`src/rtl/hiscore_ram_arbiter.sv`:
```
`default_nettype none
// ============================================================================
// Module   : hiscore_ram_arbiter
// Purpose  : Pauses the game CPU and hands the work-RAM port to the hiscore
//            engine for the duration of a hiscore access request.
// Revision : 1.0 - initial release
// ============================================================================
module hiscore_ram_arbiter #(
    parameter int HS_ADDRESSWIDTH = 10,
    parameter int SETTLE_CYCLES   = 4,
    parameter int RELEASE_CYCLES  = 2,
    parameter int USE_ACK         = 1
) (
    input  logic                       clk,
    input  logic                       reset_n,
    input  logic [HS_ADDRESSWIDTH-1:0] hs_address,
    input  logic [7:0]                 hs_data_in,
    input  logic                       hs_write,
    input  logic                       hs_access,
    output logic [7:0]                 hs_data_out,
    output logic                       hs_granted,
    input  logic [HS_ADDRESSWIDTH-1:0] cpu_address,
    input  logic [7:0]                 cpu_data_in,
    input  logic                       cpu_write,
    input  logic                       cpu_pause_ack,
    output logic                       pause_cpu,
    output logic [HS_ADDRESSWIDTH-1:0] ram_address,
    output logic [7:0]                 ram_data_out,
    output logic                       ram_we,
    input  logic [7:0]                 ram_q,
    output logic                       write_dropped
);

    localparam logic [7:0] c_settle_load  = 8'(SETTLE_CYCLES - 1);
    localparam logic [7:0] c_release_load = 8'(RELEASE_CYCLES - 1);
    localparam logic       c_ignore_ack   = (USE_ACK == 0);

    typedef enum logic [2:0] {
        IDLE      = 3'd0,
        PAUSE_REQ = 3'd1,
        SETTLE    = 3'd2,
        GRANT     = 3'd3,
        RELEASE   = 3'd4
    } state_t;

    state_t     r_state;
    state_t     w_state_nxt;
    logic [7:0] r_cnt;
    logic [7:0] w_cnt_nxt;
    logic       r_pause_cpu;
    logic       r_hs_granted;
    logic       r_write_dropped;
    logic [7:0] r_hs_data_out;

    always_comb begin
        w_state_nxt = r_state;
        w_cnt_nxt   = r_cnt;
        case (r_state)
            IDLE: begin
                if (hs_access) begin
                    w_state_nxt = PAUSE_REQ;
                end
            end
            PAUSE_REQ: begin
                if (!hs_access) begin
                    w_state_nxt = IDLE;
                end else if (cpu_pause_ack || c_ignore_ack) begin
                    w_state_nxt = SETTLE;
                    w_cnt_nxt   = c_settle_load;
                end
            end
            SETTLE: begin
                // Losing the ack mid-settle means the CPU is running again,
                // so the settle window has to start over from PAUSE_REQ.
                if (!hs_access) begin
                    w_state_nxt = IDLE;
                end else if (!c_ignore_ack && !cpu_pause_ack) begin
                    w_state_nxt = PAUSE_REQ;
                end else if (r_cnt == 8'd0) begin
                    w_state_nxt = GRANT;
                end else begin
                    w_cnt_nxt = r_cnt - 8'd1;
                end
            end
            GRANT: begin
                if (!hs_access) begin
                    w_state_nxt = RELEASE;
                    w_cnt_nxt   = c_release_load;
                end
            end
            RELEASE: begin
                if (hs_access) begin
                    w_state_nxt = GRANT;
                end else if (r_cnt == 8'd0) begin
                    w_state_nxt = IDLE;
                end else begin
                    w_cnt_nxt = r_cnt - 8'd1;
                end
            end
            default: begin
                w_state_nxt = IDLE;
            end
        endcase
    end

    always_ff @(posedge clk or negedge reset_n) begin
        if (!reset_n) begin
            r_state      <= IDLE;
            r_cnt        <= 8'd0;
            r_pause_cpu  <= 1'b0;
            r_hs_granted <= 1'b0;
        end else begin
            r_state      <= w_state_nxt;
            r_cnt        <= w_cnt_nxt;
            r_pause_cpu  <= (w_state_nxt != IDLE);
            r_hs_granted <= (w_state_nxt == GRANT) || (w_state_nxt == RELEASE);
        end
    end

    always_ff @(posedge clk or negedge reset_n) begin
        if (!reset_n) begin
            r_write_dropped <= 1'b0;
            r_hs_data_out   <= 8'd0;
        end else begin
            if (hs_write && !r_hs_granted) begin
                r_write_dropped <= 1'b1;
            end
            if (r_hs_granted) begin
                r_hs_data_out <= ram_q;
            end
        end
    end

    // Mux keys off the registered grant so the RAM port never glitches mid-cycle.
    always_comb begin
        if (r_hs_granted) begin
            ram_address  = hs_address;
            ram_data_out = hs_data_in;
            ram_we       = hs_write;
        end else begin
            ram_address  = cpu_address;
            ram_data_out = cpu_data_in;
            ram_we       = cpu_write;
        end
    end

    assign pause_cpu     = r_pause_cpu;
    assign hs_granted    = r_hs_granted;
    assign write_dropped = r_write_dropped;
    assign hs_data_out   = r_hs_data_out;

endmodule
`default_nettype wire
```
`config.mk`:
```
export PLATFORM = asap7
export DESIGN_NAME = hiscore_ram_arbiter
export DESIGN_NICKNAME = d
export VERILOG_FILES = /design/src/rtl/hiscore_ram_arbiter.sv
export SDC_FILE = /design/constraint.sdc
export NUM_CORES = 1
export LEC_CHECK = 0
export ABC_CLOCK_PERIOD_IN_PS = 339
export BUFFER_PORTS_ARGS = -buffer_cell BUFx3_ASAP7_75t_R
export CAP_MARGIN = 5
export CELL_PAD_IN_SITES_DETAIL_PLACEMENT = 0
export CELL_PAD_IN_SITES_GLOBAL_PLACEMENT = 1
export CORE_MARGIN = 0.5
export CORE_UTILIZATION = 35
export CORNER = TC
export CTS_CLUSTER_DIAMETER = 15
export DETAILED_ROUTE_END_ITERATION = 8
export GPL_ROUTABILITY_DRIVEN = 0
export GPL_TIMING_DRIVEN = 0
export HOLD_SLACK_MARGIN = 6.0
export PLACE_DENSITY_LB_ADDON = 0.15
export SLEW_MARGIN = 25
export SYNTH_ARGS = -nofsm -noshare
export SYNTH_HDL_FRONTEND = slang
export SYNTH_SLANG_ARGS = --single-unit
```
`constraint.sdc`:
```
# times in ps, capacitances in fF
create_clock -name clk -period 339 [get_ports clk]
set_input_delay 33.9 -clock clk [delete_from_list [all_inputs] [get_ports clk]]
set_output_delay 33.9 -clock clk [all_outputs]
set_load 0.5 [all_outputs]
```
`asap7_excerpts/config.mk`:
```
# Excerpt of asap7/config.mk
# A value set with ?= is a default, which the design's own settings replace.
export DONT_USE_CELLS          = *x1p*_ASAP7* *xp*_ASAP7*
export DONT_USE_CELLS          += SDF* ICG*
export MIN_ROUTING_LAYER       ?= M2
export MIN_CLK_ROUTING_LAYER   ?= M4
export MAX_ROUTING_LAYER       ?= M7
```
`asap7_excerpts/tech.lef`:
```
# Excerpt of asap7/lef/asap7_tech_1x_201209.lef
LAYER M1
  TYPE ROUTING ;
  DIRECTION VERTICAL ;
  PITCH 0.036 ;
  WIDTH 0.018 ;
END M1
LAYER M2
  TYPE ROUTING ;
  DIRECTION HORIZONTAL ;
  WIDTH 0.018 ;
  PITCH 0.045 0.036 ;
END M2
LAYER M3
  TYPE ROUTING ;
  DIRECTION VERTICAL ;
  PITCH 0.036 ;
  WIDTH 0.018 ;
END M3
LAYER M4
  TYPE ROUTING ;
  DIRECTION HORIZONTAL ;
  PITCH 0.048 ;
  WIDTH 0.024 ;
END M4
LAYER M5
  TYPE ROUTING ;
  DIRECTION VERTICAL ;
  PITCH 0.048 ;
  WIDTH 0.024 ;
END M5
LAYER M6
  TYPE ROUTING ;
  DIRECTION HORIZONTAL ;
  PITCH 0.064 ;
  WIDTH 0.032 ;
END M6
LAYER M7
  TYPE ROUTING ;
  DIRECTION VERTICAL ;
  PITCH 0.064 ;
  WIDTH 0.032 ;
  TYPE ROUTING ;
  DIRECTION VERTICAL ;
END M7
# Excerpt of asap7/lef/asap7sc7p5t_28_R_1x_220121a.lef
SITE asap7sc7p5t
  CLASS CORE ;
  SIZE 0.054 BY 0.270 ;
END asap7sc7p5t
```
`asap7_excerpts/setRC.tcl`:
```
# Excerpt of asap7/setRC.tcl
# kohm/um and fF/um, for estimates until the routed wires are extracted.
set_layer_rc -layer M2 -resistance 4.62311E-02 -capacitance 1.84542E-01
set_layer_rc -layer M3 -resistance 3.63251E-02 -capacitance 1.53955E-01
set_layer_rc -layer M4 -resistance 2.03083E-02 -capacitance 1.89434E-01
set_layer_rc -layer M5 -resistance 1.93005E-02 -capacitance 1.71593E-01
set_layer_rc -layer M6 -resistance 1.18619E-02 -capacitance 1.76146E-01
set_layer_rc -layer M7 -resistance 1.25311E-02 -capacitance 1.47030E-01
set_wire_rc -signal -resistance 3.23151E-02 -capacitance 1.73323E-01
set_wire_rc -clock -resistance 5.13971E-02 -capacitance 1.44549E-01
```
`asap7_excerpts/cells.lib`:
```
/* Excerpt of the cell library that the flow read, with its values unchanged. It holds, for a
   selection of cell families, the type with the most total area after synthesis of run 1. Some
   cells of the worst setup path after synthesis of run 1 are included. Delay tables are given for
   some arcs of that path, cut to the rows and columns near its slews and loads. Of an arc's
   conditions, only those that set its delay on the path are kept. Further tables are examples, with
   their first few index points only. All files have the units and conditions of the first.
   Everything else is left out. */
/* asap7/lib/NLDM/asap7sc7p5t_AO_RVT_TT_nldm_211120.lib.gz */
library (asap7sc7p5t_AO_RVT_TT_nldm_211120) {
  delay_model : table_lookup;
  capacitive_load_unit (1,ff);
  leakage_power_unit : "1pW";
  time_unit : "1ps";
  voltage_unit : "1V";
  nom_temperature : 25;
  nom_voltage : 0.7;
  operating_conditions (PVT_0P7V_25C) {
    process : 1;
    temperature : 25;
    voltage : 0.7;
  }
  lu_table_template (delay_template_7x7_x1) {
    variable_1 : input_net_transition;
    variable_2 : total_output_net_capacitance;
  }
  cell (AO21x1_ASAP7_75t_R) {
    area : 0.08748;
    leakage_power () {
      value : 121.333;
    }
    pin (Y) {
      direction : output;
      function : "(A1 * A2) + (B)";
      timing () {
        related_pin : "A2";
        timing_sense : positive_unate;
        timing_type : combinational;
        cell_fall (delay_template_7x7_x1) {
          index_1 ("5, 10, 20");
          index_2 ("0.72, 1.44, 2.88");
          values ( \
            "18.8993, 21.9158, 27.1458", \
            "20.3209, 23.341, 28.467", \
            "23.3386, 26.3504, 31.5679" \
          );
        }
      }
    }
    pin (A1) {
      direction : input;
      capacitance : 0.556025;
    }
    pin (A2) {
      direction : input;
      capacitance : 0.57002;
    }
    pin (B) {
      direction : input;
      capacitance : 0.570737;
    }
  }
}
/* asap7/lib/NLDM/asap7sc7p5t_INVBUF_RVT_TT_nldm_220122.lib.gz */
library (asap7sc7p5t_INVBUF_RVT_TT_nldm_211120) {
  lu_table_template (delay_template_7x7_x1) {
    variable_1 : input_net_transition;
    variable_2 : total_output_net_capacitance;
  }
  cell (BUFx6f_ASAP7_75t_R) {
    area : 0.1458;
    pin (Y) {
      direction : output;
      function : "A";
      timing () {
        related_pin : "A";
        timing_sense : positive_unate;
        timing_type : combinational;
        cell_fall (delay_template_7x7_x1) {
          index_1 ("20, 40");
          index_2 ("5.76, 11.52, 23.04");
          values ( \
            "23.4789, 27.2467, 33.9522", \
            "29.6023, 33.501, 40.2615" \
          );
        }
      }
    }
    pin (A) {
      direction : input;
      capacitance : 1.20287;
    }
  }
  cell (INVx5_ASAP7_75t_R) {
    area : 0.10206;
    pin (Y) {
      direction : output;
      function : "!A";
      timing () {
        related_pin : "A";
        timing_sense : negative_unate;
        timing_type : combinational;
        cell_fall (delay_template_7x7_x1) {
          index_1 ("20, 40, 80, 160");
          index_2 ("2.88, 5.76");
          values ( \
            "8.99907, 11.9048", \
            "11.7272, 15.7942", \
            "15.1485, 20.7386", \
            "19.4751, 27.2404" \
          );
        }
      }
    }
    pin (A) {
      direction : input;
      capacitance : 2.90749;
    }
  }
}
/* asap7/lib/NLDM/asap7sc7p5t_OA_RVT_TT_nldm_211120.lib.gz */
library (asap7sc7p5t_OA_RVT_TT_nldm_211120) {
  lu_table_template (delay_template_7x7_x1) {
    variable_1 : input_net_transition;
    variable_2 : total_output_net_capacitance;
  }
  cell (OA211x2_ASAP7_75t_R) {
    area : 0.11664;
    pin (Y) {
      direction : output;
      function : "(A1 * B * C) + (A2 * B * C)";
      timing () {
        related_pin : "B";
        timing_sense : positive_unate;
        timing_type : combinational;
        when : "(A1 * A2 * C)";
        cell_fall (delay_template_7x7_x1) {
          index_1 ("10, 20");
          index_2 ("1.44, 2.88");
          values ( \
            "36.8354, 40.8781", \
            "40.1358, 44.159" \
          );
        }
      }
    }
    pin (A1) {
      direction : input;
      capacitance : 0.488092;
    }
    pin (A2) {
      direction : input;
      capacitance : 0.516908;
    }
    pin (B) {
      direction : input;
      capacitance : 0.393812;
    }
    pin (C) {
      direction : input;
      capacitance : 0.404454;
    }
  }
  cell (OAI21x1_ASAP7_75t_R) {
    area : 0.11664;
    pin (Y) {
      direction : output;
      function : "(!A1 * !A2) + (!B)";
      timing () {
        related_pin : "A2";
        timing_sense : negative_unate;
        timing_type : combinational;
        cell_rise (delay_template_7x7_x1) {
          index_1 ("5, 10, 20");
          index_2 ("0.72, 1.44, 2.88");
          values ( \
            "10.3322, 13.1683, 18.7966", \
            "11.6909, 14.5349, 20.1832", \
            "14.1583, 17.2087, 22.8561" \
          );
        }
      }
    }
    pin (A1) {
      direction : input;
      capacitance : 1.1124;
    }
    pin (A2) {
      direction : input;
      capacitance : 0.952497;
    }
    pin (B) {
      direction : input;
      capacitance : 1.25069;
    }
  }
}
/* asap7/lib/NLDM/asap7sc7p5t_SEQ_RVT_TT_nldm_220123.lib */
library (asap7sc7p5t_SEQ_RVT_TT_nldm_220123) {
  lu_table_template (delay_template_7x7) {
    variable_1 : input_net_transition;
    variable_2 : total_output_net_capacitance;
  }
  power_lut_template (passive_power_template_7x1) {
    variable_1 : input_transition_time;
  }
  cell (DFFASRHQNx1_ASAP7_75t_R) {
    area : 0.37908;
    leakage_power () {
      value : 288.555;
    }
    pin (QN) {
      direction : output;
      function : "IQN";
      timing () {
        related_pin : "CLK";
        timing_sense : non_unate;
        timing_type : rising_edge;
        cell_rise (delay_template_7x7) {
          index_1 ("5, 10");
          index_2 ("5.76, 11.52");
          values ( \
            "79.1087, 103.387", \
            "80.8384, 105.117" \
          );
        }
      }
    }
    pin (CLK) {
      direction : input;
      capacitance : 0.462899;
      internal_power () {
        when : "(!D * !RESETN * !SETN * !QN)";
        rise_power (passive_power_template_7x1) {
          index_1 ("5, 10");
          values ( \
            "0.267014, 0.264108" \
          );
        }
      }
    }
    pin (D) {
      direction : input;
      capacitance : 0.561679;
    }
    pin (RESETN) {
      direction : input;
      capacitance : 0.73979;
    }
    pin (SETN) {
      direction : input;
      capacitance : 1.07945;
    }
    ff (IQN,IQNN) {
      clear : "!SETN";
      clocked_on : "CLK";
      next_state : "!D";
      preset : "!RESETN";
    }
  }
}
/* asap7/lib/NLDM/asap7sc7p5t_SIMPLE_RVT_TT_nldm_211120.lib.gz */
library (asap7sc7p5t_SIMPLE_RVT_TT_nldm_211120) {
  lu_table_template (delay_template_7x7_x1) {
    variable_1 : input_net_transition;
    variable_2 : total_output_net_capacitance;
  }
  cell (AND2x2_ASAP7_75t_R) {
    area : 0.08748;
    leakage_power () {
      value : 149.786;
    }
    pin (Y) {
      direction : output;
      function : "(A * B)";
    }
    pin (A) {
      direction : input;
      capacitance : 0.483326;
    }
    pin (B) {
      direction : input;
      capacitance : 0.526322;
    }
  }
  cell (AND2x4_ASAP7_75t_R) {
    area : 0.1458;
    pin (Y) {
      direction : output;
      function : "(A * B)";
      timing () {
        related_pin : "A";
        timing_sense : positive_unate;
        timing_type : combinational;
        cell_fall (delay_template_7x7_x1) {
          index_1 ("10, 20");
          index_2 ("2.88, 5.76");
          values ( \
            "21.0385, 24.1266", \
            "24.7494, 27.8549" \
          );
        }
      }
    }
    pin (A) {
      direction : input;
      capacitance : 1.02282;
    }
    pin (B) {
      direction : input;
      capacitance : 0.986417;
    }
  }
}
```
---- Cells and area after synthesis of run 1, for the excerpt's cell types ----
instances and area
  library cell                   number  area of all instances (µm²)
  DFFASRHQNx1                    22      8.340
  AO21x1                         39      3.412
  AND2x2                         32      2.799
  OAI21x1                        4       0.467
  BUFx6f                         3       0.437
  OA211x2                        2       0.233
  AND2x4                         1       0.146
  INVx5                          1       0.102
  types not in the excerpt (19)  62      5.220
  all cells                      166     21.156

---- Cell delays on the worst setup path before layout of run 1 ----
OpenSTA, ideal clock, no wires.
start of the path
  kind .................................... reg2reg
  clock arrival at the launching flip-flop .. 0.0 ps
arcs
  library cell  timing arc  edges       input transition (ps)  fanout  load (fF)  cell delay (ps)
  DFFASRHQNx1   CLK->QN     rise->rise  0.0                    7       6.18       79.2
  INVx5         A->Y        rise->fall  66.7                   3       2.12       12.7
  AND2x4        A->Y        fall->fall  15.1                   5       2.79       22.8
  AO21x1        A2->Y       fall->fall  9.7                    1       0.44       19.1
  AO32x1        B1->Y       fall->fall  8.2                    3       2.15       35.3
  BUFx6f        A->Y        fall->fall  21.1                   10      9.94       26.6
  OA211x2       B->Y        fall->fall  16.1                   1       0.95       37.5
  OAI21x1       A2->Y       fall->rise  13.9                   1       0.56       12.0
end of the path
  data arrival time ....................... 245.1 ps
  required time ........................... 310.7 ps
  setup slack ............................. 65.6 ps

==> results of run 1 <==
worst max-delay path, delay by kind of cell (launching register included):
| kind | cells | cell delay, ps |
|---|---|---|
| compound gates | 1 | 24 |
| flops | 1 | 66 |
| buf+inv | 4 | 136 |
state kept, by name (all words and copies together), names as in the netlist:
register and cells:
r_state 3, r_cnt 8, pause_cpu 1, hs_granted 1, hs_data_out 8, write_dropped 1
cell type report:
type	instances	area [sq um]
multi-input cells	115	10.9
well taps	56	1.63
plain buffers	9	0.919
fillers	334	26.7
tie cells	22	0.962
inverters	19	0.904
clock inverters	1	0.0729
repair buffers	90	7.70
clock buffers	3	0.219
flip-flops and latches	22	8.34
per-layer routing:
layer / GRT usage, % / vias to the layer above / wire length (um)
M5: 4.27 / 0 / 36
M1: - / 763 / -
M2: 18.3 / 966 / 186
M6: 0 / 0 / 0
M3: 13.6 / 113 / 209
M7: 0 / - / 0
M4: 2.15 / 58 / 38
final timing paths:
path                              endpoint  slack [ps]  cells after the start
max in group asynchronous       r_state[0]         290                      3
min reg2reg                       r_cnt[7]          57                      1
min                             r_state[0]           9                      3
min in group asynchronous    write_dropped          21                      3
max reg2reg                       r_cnt[2]          50                      7
max                        ram_data_out[6]          28                      5
synthesized netlist by cell type, types with 2 or more instances:
cell type | count | area, sq um
AO21x2 | 3 | 0.306
AOI21x1 | 8 | 0.933
DFFASRHQNx1 | 22 | 8.34
AND3x1 | 3 | 0.262
OAI21x1 | 4 | 0.467
AND5x1 | 2 | 0.233
AND2x2 | 32 | 2.80
AND4x1 | 3 | 0.306
BUFx2 | 5 | 0.365
OA211x2 | 2 | 0.233
AO32x1 | 3 | 0.350
BUFx6f | 3 | 0.437
AO21x1 | 39 | 3.41
OR2x2 | 2 | 0.175
NAND2x1 | 7 | 0.612
INVx1 | 17 | 0.744
cell families (layout without fill, tap and decap cells):
kind of cell	Yosys count	count (layout)	synth area share [%]
compound gates	61	61	28.0
xor+xnor	1	1	0.758
fa+ha+maj	1	1	0.620
buf+inv	28	122	8.61
flops	22	22	39.4
other cells	1	22	0.207
simple gates	52	52	22.3
layout by cell type, fill, tap and decap left out, types with 2 or more instances in the layout:
master       Yosys  layout
BUFx3            0      78
AO21x1          39      39
AND2x2          32      32
DFFASRHQNx1     22      22
TIEHIx1          1      22
BUFx2            5      20
INVx1           17      17
AOI21x1          8       8
NAND2x1          7       7
OAI21x1          4       4
BUFx6f           3       3
AND4x1           3       3
AO32x1           3       3
AND3x1           3       3
AO21x2           3       3
OR2x2            2       2
OA211x2          2       2
AND5x1           2       2
per-stage QoR:
step	total power, mW	utilization [%]	area, sq um	std cells
6_report	0.246	54.3	31.7	337
5_1_grt	0.257	54.3	31.7	337
2_1_floorplan	0.162	-	22.1	187
4_1_cts	0.249	54.3	31.7	337
3_5_place_dp	0.212	52.3	30.5	321
3_3_place_gp	0.211	52.3	30.5	321
power by group:
group / internal, mW / switching [mW]
Sequential: 0.0812 / 0.00823
Clock: 0.0105 / 0.0248
Combinational: 0.0756 / 0.0460
==> flow_metrics.tcl, run 1 <==
set metrics [dict create \
    grt_max_degree 23 \
    cts_buffers 3 \
    post_cts_resize_count 0 \
    hold_path_class "in2reg" \
    finalCriticalPeriod_ps 311 \
    syn_area_sq_um 21.2 \
    grt_pass1_wl_um 768 \
    cpMostUsedCell "BUFx2" \
    detailedRoute.firstPassIterationCount 3 \
    clk_latency_ps 50 \
    slowest_stage "DFFASRHQNx1" \
    cap_violations 0 \
    outcome "complete, no violations" \
    die_x_um 8.77 \
    synthDistinctLibCells 27 \
    hold_ws_ps 9.18 \
    finalClockSkew_ps 5.23 \
    cpPeakStageDelay_ps 66 \
    end_kind "output port" \
    startpoint "hs_granted" \
    ctsLongestPathBuffers 2 \
    drv_slew 0 \
    p_leak_nw 25.9 \
    rsz0062_at_grt "false" \
    area_delta_synth_final_pct 49.8 \
    cp_cell_sequence "BUFx2 -> INVx1 -> BUFx2 -> AO21x1 -> BUFx3" \
    start_util_pct 36.2 \
    worst_slew_pin_slew_ps 97.3 \
    ys_async_sr_fraction_pct 100 \
    htree_levels 1 \
    fin_setup_tns_ps 0 \
    synth_flop_cell "DFFASRHQNx1" \
    cts_hold_buf 12 \
    path_class "reg2out" \
    diodes 0 \
    post-place-ws_ps 54.4 \
    vias_per_cell 5.64 \
    setup_ws_ps 28.4 \
    yosys_warnings 1 \
    port_buffers 78 \
    cts_num_sinks 22 \
    ys_ff_latch 22 \
    syn_inst 166 \
    die_y_um 8.77 \
    arrival_ps 277 \
    io_pins 80 \
    required_ps 305 \
    nNetsFinal 332 \
    finalCritPeriodShare_pct 91.6 \
    reg2reg_from "r_state[2]" \
    peakVddDrop_mv 1.79 \
    cts_root_buf "BUFx2" \
    grt_pass1_vias 1737 \
    row_count 28 \
    power_density_nw_per_um2 7770 \
    ant_nets 0 \
    grtUsageTotal_pct 7.75 \
    drcViolationCount 0 \
    core_sq_um 58.4 \
    dpl.hpwl_um 376 \
    cts_tree "built" \
    timing.fmax_mhz 3220 \
    critPathMaxFanout 10 \
    drive_gt1_share_pct 53.0 \
    holdCritStartpoint "cpu_pause_ack" \
    critPathLaunchType "flip-flop" \
    ys_seq_area_share_pct 39.4 \
    slew_headroom_pct 69.6 \
    synth_area_per_cell_sq_um 0.127 \
    clkTransAtPathRegs_ps 39 \
    hold_violations 0 \
    setup_violations 0 \
    avgRoutedWirePerCell_um 1.40 \
    drt_iter0_markers 24 \
    routed_wl_um 471 \
    cts_setup_buffers 0 \
    vias 1900 \
    dieArea_sq_um 77.0 \
    grt_overflow_total 0 \
]
No activity file was read; power rests on OpenSTA's default activity.
==> run 2, diff against run 1 <==
--- a/config.mk
+++ b/config.mk
@@ -18,7 +18,7 @@
 export GPL_ROUTABILITY_DRIVEN = 0
 export GPL_TIMING_DRIVEN = 0
 export HOLD_SLACK_MARGIN = 6.0
-export PLACE_DENSITY_LB_ADDON = 0.15
+export PLACE_DENSITY = 0.78
 export SLEW_MARGIN = 25
 export SYNTH_ARGS = -nofsm -noshare
 export SYNTH_HDL_FRONTEND = slang
==> run 2 against run 1 <==
Effect of this change: register-to-register slack is essentially flat; critical path type unchanged; critical path depth is the same; clock power is essentially flat; die area is the same; wire length shrank 4.7%; global-route usage shrank 0.44 points; hold slack lost 0.41 ps; maximum frequency grew 1.2%; utilization is the same.
==> flow_metrics.tcl, run 2 (synthesis results as in run 1) <==
set metrics [dict create \
    outcome "complete, no violations" \
    critPathLaunchType "flip-flop" \
    grtUsageTotal_pct 7.31 \
    nNetsFinal 332 \
    cap_violations 0 \
    final_common_cell "BUFx3" \
    grt_pass1_vias 1717 \
    rsz0062_at_grt "false" \
    p_comb_share_pct 49.2 \
    worst_slew_pin_slew_ps 96.2 \
    wl_m3_um 186 \
    end_kind "output port" \
    timing.fmax_mhz 3260 \
    row_count 28 \
    port_buffers 78 \
    finalClockSkew_ps 4.61 \
    die_x_um 8.77 \
    routed_wl_um 449 \
    dieArea_sq_um 77.0 \
    ctsLongestPathBuffers 2 \
    arrival_ps 273 \
    start_util_pct 36.2 \
    power_density_nw_per_um2 7750 \
    cts_buffers 3 \
    htree_levels 1 \
    final_cell_mix "BUFx3 (78), AO21x1 (39), AND2x2 (32), DFFASRHQNx1 (22), TIEHIx1 (22)" \
    drt_iter0_markers 17 \
    critPathMaxFanout 10 \
    hold_path_class "in2reg" \
    p_sw_share_pct 31.9 \
    required_ps 305 \
    setup_ws_ps 32.0 \
    finalPower_mw 0.245 \
    grt_overflow_total 0 \
    p_sw_mw 0.0782 \
    p_leak_nw 25.9 \
    cp_cell_sequence "BUFx2 -> INVx1 -> BUFx2 -> AO21x1 -> BUFx3" \
    power.internal_mw 0.167 \
    hold_ws_ps 8.77 \
    area_delta_synth_final_pct 49.8 \
    diodes 0 \
    slowest_stage "DFFASRHQNx1" \
    dpl.hpwl_um 360 \
    avgRoutedWirePerCell_um 1.33 \
    cpMostUsedCell "BUFx2" \
    path_buf_inv 4 \
    cts_root_buf "BUFx2" \
    critical-path-top-delay-family "buffers and inverters" \
    clkTransAtPathRegs_ps 39 \
    grt_pass1_wl_um 750 \
    fin_setup_tns_ps 0 \
    io_pins 80 \
    post-place-ws_ps 53.8 \
    nFillCells 345 \
    cts_num_sinks 22 \
    drv_slew 0 \
    vias 1838 \
    path_class "reg2out" \
    finalCriticalPeriod_ps 307 \
    core_sq_um 58.4 \
    die_y_um 8.77 \
    detailedRoute.firstPassIterationCount 2 \
    slew_headroom_pct 69.9 \
    seqPwrFrac_pct 36.5 \
    m4_length_um 49 \
    clk_latency_ps 49 \
    clock_power_share_pct 14.3 \
    peakVddDrop_mv 1.84 \
    drive_gt1_share_pct 53.0 \
    hold_violations 0 \
    drcViolationCount 0 \
    wl_m2_um 195 \
    cpPeakStageDelay_ps 66 \
    setup_violations 0 \
    vias_per_cell 5.45 \
    grt_max_degree 23 \
    ant_nets 0 \
    finalCritPeriodShare_pct 90.6 \
    cts_tree "built" \
]
-- run 2: cell counts in the layout (fill, tap and decap cells not counted) --
Identical to the previous run, type by type.
-- run 2: area by class of cell --
class / instances / area [sq um] / area share (%)
Clock inverter: 1 / 0.0729 / 0.230
Tap cell: 56 / 1.63 / 5.15
Timing Repair Buffer: 90 / 7.70 / 24.3
Sequential cell: 22 / 8.34 / 26.3
Tie cell: 22 / 0.962 / 3.04
Clock buffer: 3 / 0.219 / 0.690
Multi-Input combinational cell: 115 / 10.9 / 34.5
Buffer: 9 / 0.919 / 2.90
Inverter: 19 / 0.904 / 2.85
-- run 2: timing repair --
| item | in CTS | in global routing |
|---|---|---|
| endpoints found under the setup margin | 0 | 0 |
| hold buffers | 12 | 0 |
| resized for setup | 0 | 0 |
| setup buffers | 0 | 0 |
| hold endpoints to repair | 33 | 0 |
-- run 2: worst register-to-register path, stage by stage, from the launching register on --
cell and delay, ps:
DFFASRHQNx1 94, INVx5 18, AND2x4 23, AO21x1 19
AO32x1 33, BUFx6f 28, AND3x2 37, AO21x2 24
-- run 2: routing by layer --
layer / track usage, % / vias up / share of wire [%]
M1: - / 763 / -
M2: 19.3 / 942 / 43
M3: 12.5 / 99 / 41
M4: 2.20 / 32 / 11
M5: 2.02 / 2 / 3.8
M6: 0 / 0 / 0
M7: 0 / - / 0
-- run 2: power groups by stage --
| stage | combinational (mW) | sequential (mW) | clock [mW] |
|---|---|---|---|
| after CTS | 0.122 | 0.0896 | 0.0365 |
| after global routing | 0.127 | 0.0907 | 0.0380 |
| after floorplan | 0.0710 | 0.0909 | 0 |
| after global placement | 0.119 | 0.0919 | 0 |
| after detailed placement | 0.119 | 0.0918 | 0 |
| final | 0.121 | 0.0896 | 0.0351 |
-- run 2: final timing paths --
kind                          startpoint  cells past startpoint              to  slack, ps
setup reg to reg              r_state[2]                      7        r_cnt[3]         49
max in group asynchronous        reset_n                      3      r_state[2]        292
hold reg to reg                 r_cnt[7]                      1        r_cnt[7]         58
hold / removal             cpu_pause_ack                      3      r_state[0]          9
setup / recovery              hs_granted                      5  ram_address[9]         32
min in group asynchronous        reset_n                      3        r_cnt[7]         18
-- run 2: through the flow --
step / utilization [%] / instances / area (sq um)
floorplan: - / 187 / 22.1
global placement: 52.3 / 321 / 30.5
detailed placement: 52.3 / 321 / 30.5
CTS: 54.3 / 337 / 31.7
global route: 54.3 / 337 / 31.7
finish: 54.3 / 337 / 31.7
==> run 3, diff against run 2 <==
==> config.mk (replaced) <==
export PLATFORM = asap7
export DESIGN_NAME = hiscore_ram_arbiter
export DESIGN_NICKNAME = d
export VERILOG_FILES = /design/src/rtl/hiscore_ram_arbiter.sv
export SDC_FILE = /design/constraint.sdc
export NUM_CORES = 1
export LEC_CHECK = 0
export ABC_CLOCK_PERIOD_IN_PS = 260
export BUFFER_PORTS_ARGS = -buffer_cell BUFx3_ASAP7_75t_R
export CAP_MARGIN = 5
export CELL_PAD_IN_SITES_DETAIL_PLACEMENT = 1
export CELL_PAD_IN_SITES_GLOBAL_PLACEMENT = 1
export CORE_MARGIN = 0.5
export CORE_UTILIZATION = 32
export CORNER = TC
export CTS_CLUSTER_DIAMETER = 15
export DETAILED_ROUTE_END_ITERATION = 8
export GPL_ROUTABILITY_DRIVEN = 0
export GPL_TIMING_DRIVEN = 0
export HOLD_SLACK_MARGIN = 6.0
export MAX_ROUTING_LAYER = M5
export PLACE_DENSITY = 0.75
export SLEW_MARGIN = 25
export SYNTH_ARGS = -nofsm -noshare
export SYNTH_HDL_FRONTEND = slang
export SYNTH_SLANG_ARGS = --single-unit
==> constraint.sdc (replaced) <==
# times in ps, capacitances in fF
create_clock -name clk -period 260 [get_ports clk]
set_input_delay 26 -clock clk [delete_from_list [all_inputs] [get_ports clk]]
set_output_delay 26 -clock clk [all_outputs]
set_load 0.5 [all_outputs]
==> run 3 against run 2 <==
Effect of this change: the run now ends with negative setup slack unresolved; non-clock buffer count is 24 higher; flip-flop and latch count stayed put; die area grew 8.3%; sequential share of layout area fell by 2.5 points; combinational power up 51%; clock skew rose by 0.97 ps.
==> flow_metrics.tcl, run 3 (synthesis results as in run 1) <==
set metrics [dict create \
    outcome "finished with violations" \
    failed_checks "negative setup slack" \
    setup_violations 6 \
    p_comb_share_pct 53.4 \
    finalCriticalPeriod_ps 266 \
    vias 2009 \
    row_count 29 \
    seqPwrFrac_pct 33.2 \
    critical-path-top-delay-family "compound AO/OA/AOI/OAI gates" \
    die_x_um 9.13 \
    r2r_end "r_cnt[2]" \
    finalCritPeriodShare_pct 102 \
    finalClockSkew_ps 5.58 \
    grt_max_degree 23 \
    timing.fmax_mhz 3760 \
    critPathMaxFanout 4 \
    area_delta_synth_final_pct 65.3 \
    routed_wl_um 557 \
    p_leak_nw 31.6 \
    cts_tree "built" \
    diodes 0 \
    ant_nets 0 \
    avgRoutedWirePerCell_um 1.53 \
    final_common_cell "BUFx3" \
    start_util_pct 33.6 \
    hold_violations 0 \
    port_buffers 78 \
    fin_setup_tns_ps -23.2 \
    clkTransAtPathRegs_ps 41 \
    rsz0062_at_grt "true" \
    io_pins 80 \
    ff2ff_setup_slack_ps -6 \
    drt_iter0_markers 7 \
    end_kind "flip-flop" \
    grt_overflow_total 0 \
    power_density_nw_per_um2 9810 \
    drcViolationCount 0 \
    arrival_ps 300 \
    path_buf_inv 3 \
    grtUsageTotal_pct 10.9 \
    hold_path_class "in2async" \
    core_sq_um 63.0 \
    nNetsFinal 356 \
    power.internal_mw 0.233 \
    drv_slew 0 \
    clock_power_share_pct 13.4 \
    cp.depth 8 \
    setup_ws_ps -6.01 \
    vias_per_cell 5.53 \
    dpl.hpwl_um 411 \
    cts_root_buf "BUFx2" \
    peakVddDrop_mv 2.07 \
    path_class "reg2reg" \
    detailedRoute.firstPassIterationCount 4 \
    worstRegToRegCells 8 \
    ctsLongestPathBuffers 2 \
    cpMostUsedCell "BUFx6f" \
    final_cell_mix "BUFx3 (87), AO21x1 (39), AND2x2 (32), BUFx2 (26)" \
    cts_num_sinks 22 \
    cap_violations 0 \
    grt_pass1_wl_um 921 \
    p_sw_share_pct 32.0 \
    cpPeakStageDelay_ps 76 \
    clk_latency_ps 50 \
    utilization_pct 55.5 \
    critPathCapture "r_cnt[2]" \
    die_y_um 9.13 \
    htree_levels 1 \
    required_ps 294 \
    reg2reg_from "r_state[0]" \
    grt_pass1_vias 2013 \
    worst_slew_pin_slew_ps 99.0 \
    drive_gt1_share_pct 58.4 \
    cts_buffers 3 \
    slowest_stage "DFFASRHQNx1" \
    p_sw_mw 0.110 \
    startpoint "r_state[0]" \
    slew_headroom_pct 69.1 \
    cp_cell_sequence "BUFx6f -> AND2x4 -> AO21x1 -> AO32x1 -> BUFx6f -> BUFx6f -> AOI21x1 -> AO21x2" \
    critPathLaunchType "flip-flop" \
    dieArea_sq_um 83.4 \
]
[run 3: cell types whose count changed in the layout (fill, tap and decap cells not counted), moves of 2 or more]
cell,before,now
BUFx6f,3,12
NAND2x2,0,2
BUFx3,78,87
BUFx2,20,26
NAND2x1,7,5
[run 3: stage by stage]
stage | hold slack (ps) | setup WS, ps | cells | total power, mW | cell area [sq um]
global route | 8.01 | -9.70 | 363 | 0.357 | 35.0
floorplan | 4.84 | -13.4 | 187 | 0.211 | 22.1
finish | 9.40 | -6.01 | 363 | 0.343 | 35.0
detailed placement | 34.7 | -26.3 | 323 | 0.277 | 30.6
CTS | 6.81 | -1.08 | 362 | 0.343 | 34.4
global placement | 34.3 | -25.8 | 323 | 0.275 | 30.6
[run 3: power groups by stage]
stage / Sequential, mW / Clock (mW) / Combinational (mW)
2_1_floorplan: 0.119 / 0 / 0.0926
3_3_place_gp: 0.120 / 0 / 0.155
3_5_place_dp: 0.120 / 0 / 0.157
4_1_cts: 0.114 / 0.0474 / 0.181
5_1_grt: 0.115 / 0.0497 / 0.193
6_report: 0.114 / 0.0459 / 0.183
[run 3: how the worst min path moves through the flow]
stage / start / end / slack [ps] / depth (start not counted)
final: reset_n / r_cnt[7] / 9 / 3
after global routing: hs_access / r_state[1] / 8 / 3
after CTS: hs_write / write_dropped / 7 / 3
after detailed placement: reset_n / r_cnt[7] / 35 / 1
after global placement: reset_n / r_cnt[7] / 34 / 1
after floorplan: reset_n / hs_data_out[0] / 5 / 0
[run 3: routing by layer]
metal	part of all wire, %	routed length [um]	GRT usage, %
M2	39	219	18.7
M3	46	259	16.2
M4	8.4	47	2.59
M5	5.4	30	3.45
M6	0	0	-
M7	0	0	-
[run 3: timing repair]
action                                  CTS  global route
endpoints found under the hold margin    34             1
endpoints found under the setup margin   27            26
gates cloned                              0             0
resized for setup                        14            10
setup buffers                            14             0
pin swaps                                 3             4
hold buffers                             21             1
[run 3: worst reg2reg max path, delay by kind of cell, from the launching register on]
kind	cells	stage delay [ps]
AOI/OAI and AO/OA	4	87
buffers and inverters	3	69
DFF	1	76
and+or+nand+nor	1	18
[run 3: area by class of cell]
| class | instances | area (sq um) |
|---|---|---|
| Buffer | 9 | 1.36 |
| Clock buffer | 3 | 0.219 |
| Clock inverter | 1 | 0.0729 |
| Fill cell | 472 | 28.0 |
| Inverter | 19 | 0.948 |
| Multi-Input combinational cell | 115 | 11.4 |
| Sequential cell | 22 | 8.34 |
| Tap cell | 58 | 1.69 |
| Tie cell | 22 | 0.962 |
| Timing Repair Buffer | 114 | 9.94 |
